`src/rtl/llm_ecc_err_log_if.sv`:
```
// ECC error-log interface: event input from the ECC controller, show-ahead log pop,
// counters and the interrupt toward the CSR side.
interface llm_ecc_err_log_if #(
  parameter int unsigned LOG_DEPTH  = 8,
  parameter int unsigned ADDR_WIDTH = 32
);
  localparam int unsigned CntW = $clog2(LOG_DEPTH + 1);

  logic                  evt_valid;
  logic                  evt_src;
  logic [2:0]            evt_status;
  logic [ADDR_WIDTH-1:0] evt_addr;
  logic                  log_valid;
  logic [ADDR_WIDTH+7:0] log_entry;
  logic                  log_pop;
  logic [CntW-1:0]       log_count;
  logic [15:0]           overflow_count;
  logic                  uncorr_flag;
  logic                  irq_en;
  logic                  irq_clr;
  logic                  irq;

  // Driving side: ECC controller events plus CSR/firmware controls.
  modport master (
    output evt_valid, evt_src, evt_status, evt_addr, log_pop, irq_en, irq_clr,
    input  log_valid, log_entry, log_count, overflow_count, uncorr_flag, irq
  );

  // The error log itself.
  modport slave (
    input  evt_valid, evt_src, evt_status, evt_addr, log_pop, irq_en, irq_clr,
    output log_valid, log_entry, log_count, overflow_count, uncorr_flag, irq
  );
endinterface

```
`src/rtl/llm_ecc_err_log.sv`:
```
// ECC error-event log: captures non-zero check results as sequenced entries in a small
// FIFO, counts drops while full and raises a maskable level interrupt.
module llm_ecc_err_log #(
  parameter int unsigned LOG_DEPTH     = 8,
  parameter int unsigned ADDR_WIDTH    = 32,
  parameter int unsigned IRQ_THRESHOLD = 4
) (
  input logic                clk,
  input logic                rst_n,
  llm_ecc_err_log_if.slave   bus_io
);

  localparam int unsigned PtrW   = $clog2(LOG_DEPTH);
  localparam int unsigned CntW   = $clog2(LOG_DEPTH + 1);
  localparam int unsigned EntryW = ADDR_WIDTH + 8;

  typedef enum logic {StIdle, StPend} irq_state_e;

  logic [PtrW-1:0]   wr_ptr_q, wr_ptr_d;
  logic [PtrW-1:0]   rd_ptr_q, rd_ptr_d;
  logic [CntW-1:0]   count_q, count_d;
  logic [15:0]       ovf_cnt_q, ovf_cnt_d;
  logic [3:0]        seq_q, seq_d;
  logic              uncorr_q, uncorr_d;
  logic              ovf_sticky_q, ovf_sticky_d;
  irq_state_e        state_q, state_d;
  logic [EntryW-1:0] mem_q [LOG_DEPTH];

  logic              qual, empty, full, pop_ok, push_ok, drop, cond;
  logic [2:0]        status_log;
  logic [EntryW-1:0] wr_entry;

  // Accept/drop decisions and next-state of pointers, counters and sticky flags.
  always_comb begin
    qual       = bus_io.evt_valid && (bus_io.evt_status != 3'b000);
    empty      = (count_q == '0);
    full       = (count_q == CntW'(LOG_DEPTH));
    pop_ok     = bus_io.log_pop && !empty;
    // A pop in the same cycle frees a slot, so a full log still accepts the push.
    push_ok    = qual && (!full || pop_ok);
    drop       = qual && !push_ok;
    // Reserved 1xx codes are folded into multi-bit.
    status_log = bus_io.evt_status[2] ? 3'b011 : bus_io.evt_status;
    wr_entry   = {seq_q, bus_io.evt_src, status_log, bus_io.evt_addr};

    wr_ptr_d     = push_ok ? wr_ptr_q + PtrW'(1) : wr_ptr_q;
    rd_ptr_d     = pop_ok  ? rd_ptr_q + PtrW'(1) : rd_ptr_q;
    seq_d        = qual    ? seq_q + 4'd1        : seq_q;

    count_d = count_q;
    if (push_ok && !pop_ok) begin
      count_d = count_q + CntW'(1);
    end else if (!push_ok && pop_ok) begin
      count_d = count_q - CntW'(1);
    end

    ovf_cnt_d = ovf_cnt_q;
    if (drop && (ovf_cnt_q != 16'hFFFF)) begin
      ovf_cnt_d = ovf_cnt_q + 16'd1;
    end

    // Setting beats an irq_clr arriving in the same cycle.
    uncorr_d = uncorr_q;
    if (push_ok && status_log[1]) begin
      uncorr_d = 1'b1;
    end else if (bus_io.irq_clr) begin
      uncorr_d = 1'b0;
    end

    ovf_sticky_d = ovf_sticky_q;
    if (drop) begin
      ovf_sticky_d = 1'b1;
    end else if (bus_io.irq_clr) begin
      ovf_sticky_d = 1'b0;
    end
  end

  // Interrupt FSM: condition is taken from registered state only.
  always_comb begin
    cond    = (count_q >= CntW'(IRQ_THRESHOLD)) | uncorr_q | ovf_sticky_q;
    state_d = state_q;
    unique case (state_q)
      StIdle: if (bus_io.irq_en && cond) state_d = StPend;
      StPend: if (bus_io.irq_clr || !bus_io.irq_en) state_d = StIdle;
      default: state_d = StIdle;
    endcase
  end

  // Control state registers.
  always_ff @(posedge clk or negedge rst_n) begin
    if (!rst_n) begin
      wr_ptr_q     <= '0;
      rd_ptr_q     <= '0;
      count_q      <= '0;
      ovf_cnt_q    <= '0;
      seq_q        <= '0;
      uncorr_q     <= 1'b0;
      ovf_sticky_q <= 1'b0;
      state_q      <= StIdle;
    end else begin
      wr_ptr_q     <= wr_ptr_d;
      rd_ptr_q     <= rd_ptr_d;
      count_q      <= count_d;
      ovf_cnt_q    <= ovf_cnt_d;
      seq_q        <= seq_d;
      uncorr_q     <= uncorr_d;
      ovf_sticky_q <= ovf_sticky_d;
      state_q      <= state_d;
    end
  end

  // Log storage; contents are discarded on reset.
  always_ff @(posedge clk or negedge rst_n) begin
    if (!rst_n) begin
      for (int i = 0; i < int'(LOG_DEPTH); i++) begin
        mem_q[i] <= '0;
      end
    end else if (push_ok) begin
      mem_q[wr_ptr_q] <= wr_entry;
    end
  end

  assign bus_io.log_valid      = !empty;
  assign bus_io.log_entry      = empty ? '0 : mem_q[rd_ptr_q];
  assign bus_io.log_count      = count_q;
  assign bus_io.overflow_count = ovf_cnt_q;
  assign bus_io.uncorr_flag    = uncorr_q;
  assign bus_io.irq            = (state_q == StPend);

endmodule

```
`src/flat_wrapper.sv`:
```
// flat-port wrapper written by rule: the top's interface ports become plain ports
module llm_ecc_err_log_flat 
#(
  parameter int unsigned LOG_DEPTH     = 8,
  parameter int unsigned ADDR_WIDTH    = 32,
  parameter int unsigned IRQ_THRESHOLD = 4
)
  (clk, rst_n, bus_io_evt_valid, bus_io_evt_src, bus_io_evt_status, bus_io_evt_addr, bus_io_log_pop, bus_io_irq_en, bus_io_irq_clr, bus_io_log_valid, bus_io_log_entry, bus_io_log_count, bus_io_overflow_count, bus_io_uncorr_flag, bus_io_irq);
  llm_ecc_err_log_if #(.LOG_DEPTH(LOG_DEPTH), .ADDR_WIDTH(ADDR_WIDTH)) bus_io_i ();
  input logic clk;
  input logic rst_n;
  input wire logic [$bits(bus_io_i.evt_valid)-1:0] bus_io_evt_valid;
  input wire logic [$bits(bus_io_i.evt_src)-1:0] bus_io_evt_src;
  input wire logic [$bits(bus_io_i.evt_status)-1:0] bus_io_evt_status;
  input wire logic [$bits(bus_io_i.evt_addr)-1:0] bus_io_evt_addr;
  input wire logic [$bits(bus_io_i.log_pop)-1:0] bus_io_log_pop;
  input wire logic [$bits(bus_io_i.irq_en)-1:0] bus_io_irq_en;
  input wire logic [$bits(bus_io_i.irq_clr)-1:0] bus_io_irq_clr;
  output wire logic [$bits(bus_io_i.log_valid)-1:0] bus_io_log_valid;
  output wire logic [$bits(bus_io_i.log_entry)-1:0] bus_io_log_entry;
  output wire logic [$bits(bus_io_i.log_count)-1:0] bus_io_log_count;
  output wire logic [$bits(bus_io_i.overflow_count)-1:0] bus_io_overflow_count;
  output wire logic [$bits(bus_io_i.uncorr_flag)-1:0] bus_io_uncorr_flag;
  output wire logic [$bits(bus_io_i.irq)-1:0] bus_io_irq;
  assign bus_io_i.evt_valid = bus_io_evt_valid;
  assign bus_io_i.evt_src = bus_io_evt_src;
  assign bus_io_i.evt_status = bus_io_evt_status;
  assign bus_io_i.evt_addr = bus_io_evt_addr;
  assign bus_io_i.log_pop = bus_io_log_pop;
  assign bus_io_i.irq_en = bus_io_irq_en;
  assign bus_io_i.irq_clr = bus_io_irq_clr;
  assign bus_io_log_valid = bus_io_i.log_valid;
  assign bus_io_log_entry = bus_io_i.log_entry;
  assign bus_io_log_count = bus_io_i.log_count;
  assign bus_io_overflow_count = bus_io_i.overflow_count;
  assign bus_io_uncorr_flag = bus_io_i.uncorr_flag;
  assign bus_io_irq = bus_io_i.irq;
  llm_ecc_err_log #(.LOG_DEPTH(LOG_DEPTH), .ADDR_WIDTH(ADDR_WIDTH), .IRQ_THRESHOLD(IRQ_THRESHOLD)) u_core (.clk(clk), .rst_n(rst_n), .bus_io(bus_io_i));
endmodule
```
`config.mk`:
```
export PLATFORM = ihp-sg13g2
export DESIGN_NAME = llm_ecc_err_log_flat
export DESIGN_NICKNAME = d
export VERILOG_FILES = /design/src/rtl/llm_ecc_err_log_if.sv /design/src/rtl/llm_ecc_err_log.sv /design/src/flat_wrapper.sv
export SDC_FILE = /design/constraint.sdc
export NUM_CORES = 1
export LEC_CHECK = 0
export ABC_AREA = 0
export ABC_CLOCK_PERIOD_IN_PS = 1700
export BUFFER_PORTS_ARGS = -buffer_cell sg13g2_buf_2
export CAP_MARGIN = 20
export CORE_ASPECT_RATIO = 1.1
export CORE_UTILIZATION = 50
export DETAILED_ROUTE_END_ITERATION = 16
export HOLD_SLACK_MARGIN = 0.12
export PLACE_DENSITY = 0.72
export SETUP_SLACK_MARGIN = 0.15
export SYNTH_ARGS = -nofsm -noshare
export SYNTH_HDL_FRONTEND = slang
export SYNTH_SLANG_ARGS = --single-unit
```
`constraint.sdc`:
```
create_clock -name clk -period 1.7 [get_ports clk]
set_clock_uncertainty 0.05 [all_clocks]
set_input_delay 0.17 -clock clk [delete_from_list [all_inputs] [get_ports clk]]
set_output_delay 0.17 -clock clk [all_outputs]
set_load 0.03 [all_outputs]
```
==> results.yml, run 1 <==
clocking:
  worstSkewPairLatency_ns: 0.32
  cts_root_buffer: "buf_8"
  clockBufferDepth: 3
  clock_sink_count: 345
  clk_slew_on_worst_s_h_paths_ns: 0.03
  h-tree-depth: 3
  clock_tree_from_tritoncts: "built"
  numCtsBuffers: 53
detailed_routing:
  dr.pass1.iters: 4
  detail_route.vias_per_cell: 6.86
  totalWireLength_um: 51300
  route.detailed.wl_per_inst_um: 35.8
  drt_first_iter_violations: 414
  drt_drc: 0
  postRouteAntennaNets: 0
  via_count: 9827
sta:
  timing_hold_violations_final: 0
  postLayoutSetupSlackWorst_ns: 0.188
  shortest_period_the_worst_path_allows_ns: 1.51
  max_fanout_violation_count: 0
  timing.max_slew.rel_slack_pct: 87.9
  finalCritPeriodShare_pct: 88.9
  final.setup.tns_ns: 0
  worst_pin_slew_ns: 0.303
  setup_repair_after_global_routing_missed_its_margin: "yes"
  report.final.setup_viol: 0
  count_of_pins_over_their_slew_limit: 0
  max_freq_mhz: 661
power_and_ir_drop:
  register_share_of_total_power_pct: 47.8
  swShare_pct: 23.6
  power_frac_comb_pct: 33.4
  power.static_leakage_uw: 1.74
  p_int_uw: 28200
  switchingPower_uw: 8720
  clock_power_share_pct: 18.7
  vdd_drop_max_v: 0.0226
  power_density_over_the_cells_mw_per_mm2: 1050
cells_and_area:
  number_of_nets_at_the_end_of_the_flow: 1471
  drive_gt1_share_pct: 22.4
  layout.cell_area.non_filler_mm2: 0.0352
  final-instance-count-excl-fill: 1433
  area_growth_pct: 20.1
  final.fill_count: 2528
  n_antenna_cell: 0
synth:
  synthDistinctLibCells: 34
  post_synth_inst_count: 1134
  fraction_of_the_yosys_area_taken_by_sequential_cells_pct: 57.7
  synthesis.area_per_instance_um2: 25.8
  number_of_synthesized_register_bits: 345
  synthesis.nets: 1176
  synth_area_mm2: 0.0293
  syn_warnings: 1
global_routing:
  first_pass_grt_wire_length_um: 80200
  first_global_vias: 10900
  overflow: 0
  grt_start_max_net_pins: 9
  grt.total_usage_pct: 8.72
  grt_antenna_before_repair: 0
outcome:
  outcome: "complete, no violations"
floorplanning:
  dieWidth_um: 266
  fp.dieH_um: 289
  pin_count: 105
  cell_row_count: 66
  fp.dieArea_mm2: 0.0768
  start_util_pct: 51.0
  total_core_area_mm2: 0.0575
  well_tap_count: 0
placement:
  dp_worst_setup_slack_ns: 0.0510
  port_buffers: 103
  post-dp-hpwl_um: 36700
  placed_area_mm2: 0.0307
  place.gp.congestion: 0.514
  post-place-cells: 1311
critical_path:
  crit_path_start_kind: "register"
  timing.critical_path.arrival_ns: 1.29
  end_kind: "output port"
  critical_path_peak_fanout: 5
  required_ns: 1.48
  setup.worst_path.class: "reg -> out"
hold_path:
  hold_path.class: "in -> reg"
job:
  timing.max_cap.violations: 0
-- layer usage --
layer / routed length (um) / track usage, %
Metal2: 27300 / 20.7
Metal3: 23400 / 14.6
Metal4: 658 / 0.109
Metal5: 0 / 0
-- area by class of cell --
type	count	area (um2)	share of cell area (%)
clock buffers	58	2430	6.92
clock inverters	1	5.44	0.0155
inverters	11	59.9	0.170
multi-input cells	652	11100	31.7
flip-flops and latches	345	16900	48.0
tie cells	1	7.26	0.0206
repair buffers	365	4640	13.2
-- critical path, cell delays in order (launching register included) --
cell and delay [ns]:
dfrbpq_2 0.19, buf_8 0.08, nor4_2 0.21, buf_2 0.15
buf_8 0.09, buf_1 0.08, a21oi_1 0.05, buf_2 0.13
-- registers in the layout (all words and copies together) (netlist names) --
register,flops
u_core.ovf_sticky_q,1
u_core.seq_q,4
u_core.bus_io.log_count,4
u_core.bus_io.overflow_count,16
u_core.mem_q,312
u_core.wr_ptr_q,3
u_core.bus_io.uncorr_flag,1
u_core.bus_io.irq,1
u_core.rd_ptr_q,3
-- cells in the mapped netlist --
| cell type | count | area [um2] |
|---|---|---|
| buf_4 | 21 | 305 |
| mux4_1 | 78 | 2970 |
| nor4_1 | 3 | 32.7 |
| buf_2 | 23 | 209 |
| nor2b_1 | 3 | 27.2 |
| nor3_2 | 1 | 16.3 |
| nor2_2 | 1 | 10.9 |
| a21o_1 | 1 | 12.7 |
| and2_1 | 10 | 90.7 |
| and3_1 | 3 | 38.1 |
| dfrbpq_1 | 345 | 16900 |
| a22oi_1 | 1 | 10.8 |
| buf_8 | 9 | 212 |
| a221oi_1 | 2 | 29.0 |
| nand4_1 | 10 | 109 |
| buf_1 | 69 | 501 |
| a21oi_1 | 46 | 417 |
| buf_16 | 3 | 136 |
| nor4_2 | 1 | 21.8 |
| xnor2_1 | 14 | 203 |
| or3_1 | 1 | 12.7 |
| nand2_1 | 67 | 486 |
| a21oi_2 | 1 | 14.5 |
| xor2_1 | 6 | 87.1 |
| inv_1 | 11 | 59.9 |
| nand3_1 | 12 | 109 |
| mux2_1 | 299 | 5430 |
| nor3_1 | 6 | 54.4 |
| tielo | 1 | 7.26 |
| nor2_1 | 11 | 79.8 |
| nor2b_2 | 1 | 12.7 |
| nand2b_1 | 44 | 399 |
| o21ai_1 | 24 | 218 |
| and4_1 | 6 | 87.1 |
-- kinds of logic after synthesis --
| group | share of synthesized area (%) |
|---|---|
| muxes | 28.7 |
| DFF | 57.7 |
| and+or+nand+nor | 5.42 |
| buffers and inverters | 4.85 |
| AOI/OAI and AO/OA | 2.40 |
| xor gates and xnor gates | 0.991 |
| other | 0.0248 |
-- metrics by stage --
| step | util [%] | power [uW] | hold WS (ns) |
|---|---|---|---|
| 2_1_floorplan | - | 25200 | 0.201 |
| 5_1_grt | 61.3 | 38400 | 0.134 |
| 6_report | 61.3 | 36900 | 0.157 |
| 3_3_place_gp | 53.4 | 28000 | 0.221 |
| 3_5_place_dp | 53.4 | 28200 | 0.226 |
| 4_1_cts | 59.8 | 35800 | 0.123 |
-- final timing paths --
check                                                       start                                     endpoint  slack [ns]  cells after the start
setup / recovery           u_core.bus_io.log_count[0]$_DFFE_PN0P_                         bus_io_log_entry[29]        0.19                      7
min in group asynchronous                                   rst_n                u_core.mem_q[277]$_DFFE_PN0P_        0.20                      2
hold reg to reg                       u_core.seq_q[3]$_DFFE_PN0P_                  u_core.seq_q[3]$_DFFE_PN0P_        0.23                      1
setup reg to reg           u_core.bus_io.log_count[3]$_DFFE_PN0P_                 u_core.mem_q[63]$_DFFE_PN0P_        0.21                      9
hold / removal                                     bus_io_log_pop       u_core.bus_io.log_count[3]$_DFFE_PN0P_        0.16                      3
max in group asynchronous                                   rst_n  u_core.bus_io.overflow_count[9]$_DFFE_PN0P_        0.84                      4
-- power by group through the flow --
stage / Sequential, uW / Clock (uW) / Combinational, uW
finish: 17700 / 6920 / 12300
CTS: 17700 / 6940 / 11200
global placement: 17600 / 0 / 10400
detailed placement: 17700 / 0 / 10500
global route: 17900 / 7230 / 13200
floorplan: 17200 / 0 / 8050
-- cell usage in the layout, fill, tap and decap left out, types with 41 or more instances in the layout --
master and count:
dlygate4sd3_1 41, mux2_1 299, buf_8 50, nand2b_1 43
buf_16 61, buf_2 132, nand2_1 63, buf_1 104
dfrbpq_1 340, mux4_1 78
-- what timing repair did --
| action | CTS | global route |
|---|---|---|
| setup endpoints to repair | 69 | 202 |
| setup buffers | 6 | 16 |
| hold endpoints to repair | 268 | 0 |
| hold buffers | 41 | 0 |
| pin swaps | 4 | 12 |
| gates cloned | 0 | 0 |
| gates resized for setup | 70 | 109 |
Note: power is estimated with default switching activity, not from simulation.
==> run 2: changes to the inputs <==
--- a/config.mk
+++ b/config.mk
@@ -6,14 +6,14 @@
 export NUM_CORES = 1
 export LEC_CHECK = 0
 export ABC_AREA = 0
-export ABC_CLOCK_PERIOD_IN_PS = 1700
+export ABC_CLOCK_PERIOD_IN_PS = 1310
 export BUFFER_PORTS_ARGS = -buffer_cell sg13g2_buf_2
 export CAP_MARGIN = 20
 export CORE_ASPECT_RATIO = 1.1
 export CORE_UTILIZATION = 50
 export DETAILED_ROUTE_END_ITERATION = 16
 export HOLD_SLACK_MARGIN = 0.12
-export PLACE_DENSITY = 0.72
+export PLACE_DENSITY = 0.75
 export SETUP_SLACK_MARGIN = 0.15
 export SYNTH_ARGS = -nofsm -noshare
 export SYNTH_HDL_FRONTEND = slang
==> constraint.sdc (replaced) <==
create_clock -name clk -period 1.31 [get_ports clk]
set_clock_uncertainty 0.05 [all_clocks]
set_input_delay 0.131 -clock clk [delete_from_list [all_inputs] [get_ports clk]]
set_output_delay 0.131 -clock clk [all_outputs]
set_load 0.03 [all_outputs]
==> run 2 against run 1 <==
Net effect:
- clock power is 30% higher
- total power rose by 38%
- non-clock buffer count rose by 46
- global-route usage up 0.62 points
- largest cell class unchanged
- the flow now finishes with violations (negative setup slack)
- sequential share of layout area fell by 4.1 points
- hold slack improved by 0.0044 ns
- critical path depth decreased by 1
- sequential power increased by 31%
- combinational power up 53%
==> results.yml, run 2 (synthesized netlist as in run 1, its figures left out) <==
critical_path:
  critPathMaxStageDelay_ns: 0.25
  regToRegSetupSlack_ns: -0.13
  critical_path_peak_fanout: 7
  path_buf_inv: 3
  reg2reg_to: "u_core.mem_q[227]$_DFFE_PN0P_"
  timing.critical_path.arrival_ns: 1.35
  crit_path_start_kind: "register"
  worst_path_max_delay_cell: "dfrbpq_2"
  required_ns: 1.13
  timing.critical_path.max_delay_family: "buffers and inverters"
  setup.worst_path.class: "reg -> out"
  regToRegStartpoint: "u_core.bus_io.log_count[2]$_DFFE_PN0P_"
  end_kind: "output port"
  crit_chain: "buf_16 > buf_2 > mux4_1 > nand2b_1 > a21oi_2 > buf_8"
  ff2ff_path_depth: 10
placement:
  post-dp-hpwl_um: 37700
  dp_worst_setup_slack_ns: -0.0367
  post-place-cells: 1326
  port_buffers: 103
  place.gp.congestion: 0.513
cells_and_area:
  final-instance-count-excl-fill: 1479
  area_growth_pct: 31.3
  largest_register_ff_count: 312
  largest-register: "u_core.mem_q"
  final.fill_count: 2224
  drive_gt1_share_pct: 30.4
  number_of_nets_at_the_end_of_the_flow: 1517
  layout_commonest_cell: "dfrbpq_1"
  final_cell_mix: "dfrbpq_1, mux2_1, buf_2"
  n_antenna_cell: 0
sta:
  timing.max_slew.rel_slack_pct: 89.6
  setup_repair_after_global_routing_missed_its_margin: "yes"
  worst_pin_slew_ns: 0.261
  finalCritPeriodShare_pct: 117
  max_fanout_violation_count: 0
  count_of_pins_over_their_slew_limit: 0
  timing_hold_violations_final: 0
  report.final.setup_viol: 349
  hold-worst-slack_ns: 0.162
  max_freq_mhz: 651
  postLayoutSetupSlackWorst_ns: -0.225
  shortest_period_the_worst_path_allows_ns: 1.54
job:
  timing.max_cap.violations: 0
global_routing:
  grt_start_max_net_pins: 9
  grt.total_usage_pct: 9.34
  first_global_vias: 11200
  overflow: 0
  grt_antenna_before_repair: 0
  first_pass_grt_wire_length_um: 85100
clocking:
  clockBufferDepth: 3
  worstSkewPairLatency_ns: 0.32
  numCtsBuffers: 53
  cts_root_buffer: "buf_8"
  clock_sink_count: 345
  clock_tree_from_tritoncts: "built"
  h-tree-depth: 3
  clk_slew_on_worst_s_h_paths_ns: 0.03
hold_path:
  hold_path.class: "in -> reg"
  worstHoldPathCells: 5
  min_delay_worst_endpoint: "u_core.bus_io.log_count[2]$_DFFE_PN0P_"
  startpoint_of_the_most_critical_hold_path: "bus_io_evt_valid"
power_and_ir_drop:
  power_density_over_the_cells_mw_per_mm2: 1330
  power.static_leakage_uw: 1.64
  vdd_drop_max_v: 0.0132
floorplanning:
  fp.dieH_um: 289
  well_tap_count: 0
  dieWidth_um: 266
  total_core_area_mm2: 0.0575
  pin_count: 105
  start_util_pct: 51.0
  fp.dieArea_mm2: 0.0768
  cell_row_count: 66
detailed_routing:
  route.detailed.wl_per_inst_um: 39.3
  totalWireLength_um: 58100
  dr.pass1.iters: 5
  postRouteAntennaNets: 0
  detail_route.vias_per_cell: 7.09
  drt_drc: 0
  drt_first_iter_violations: 470
  via_count: 10500
outcome:
  outcome: "complete, but fails checks"
  failed_checks: "negative setup slack"
==> run 2: changes by cell type in the layout (fill, tap and decap cells not counted), sizes merged <==
| cell | delta |
|---|---|
| dlygate4sd3 | -3 |
| buf | +49 |
==> run 2: through the flow <==
| stage | area (um2) | power (uW) | TNS [ns] | utilization [%] |
|---|---|---|---|---|
| 3_5_place_dp | 32000 | 37500 | -1.35 | 55.7 |
| 5_1_grt | 38500 | 52700 | -43.46 | 66.9 |
| 3_3_place_gp | 32000 | 37200 | -2.08 | 55.7 |
| 6_report | 38500 | 51000 | -30.25 | 66.9 |
| 4_1_cts | 37500 | 49300 | -9.58 | 65.2 |
| 2_1_floorplan | 29700 | 33000 | 0 | - |
==> run 2: worst reg2reg max path, stage by stage, from the launching register on <==
cell and delay [ns]:
dfrbpq_2 0.20, buf_8 0.07, nor3_2 0.04, a221oi_1 0.13, buf_4 0.16, buf_1 0.10
nand3_1 0.11, buf_4 0.13, buf_16 0.10, buf_16 0.09, mux2_1 0.13
==> run 2: cell type report <==
cell class | count | area, um2 | area share [%]
flip-flops and latches | 345 | 16900 | 44.0
multi-input cells | 652 | 11300 | 29.5
repair buffers | 411 | 7680 | 20.0
clock buffers | 58 | 2430 | 6.33
inverters | 11 | 72.6 | 0.189
tie cells | 1 | 7.26 | 0.0189
clock inverters | 1 | 5.44 | 0.0141
==> run 2: how the worst max path moves through the flow <==
stage	to	cells past startpoint	from	slack, ns
3_3_place_gp	u_core.mem_q[294]$_DFFE_PN0P_	9	bus_io_evt_status[0]	-0.04
2_1_floorplan	u_core.mem_q[0]$_DFFE_PN0P_	8	u_core.bus_io.log_count[3]$_DFFE_PN0P_	0.05
5_1_grt	bus_io_log_entry[19]	7	u_core.rd_ptr_q[0]$_DFFE_PN0P_	-0.33
3_5_place_dp	u_core.mem_q[63]$_DFFE_PN0P_	8	bus_io_evt_status[2]	-0.04
6_report	bus_io_log_entry[39]	6	u_core.rd_ptr_q[0]$_DFFE_PN0P_	-0.23
4_1_cts	bus_io_log_entry[6]	6	u_core.rd_ptr_q[0]$_DFFE_PN0P_	-0.24
==> run 2: what timing repair did <==
item                                    CTS  global route
gates resized for setup                 206           119
gates cloned                              0             0
setup buffers                            42            14
endpoints found under the hold margin   270             0
endpoints found under the setup margin  357           373
pin swaps                                23            28
hold buffers                             38             0
==> run 2: metal layers <==
metal	up-vias	track usage, %	wire length, um	part of all wire (%)
Metal5	-	0	0	0
Metal1	5109	-	-	-
Metal2	5164	23.5	32700	56
Metal3	219	14.4	24000	41
Metal4	0	0.213	1360	2.3
==> run 2: power breakdown <==
group | internal, uW | switching [uW] | total (uW)
Combinational | 11700 | 7170 | 18800
Sequential | 21100 | 2070 | 23200
Clock | 5910 | 3100 | 9010
Total | 38700 | 12300 | 51000
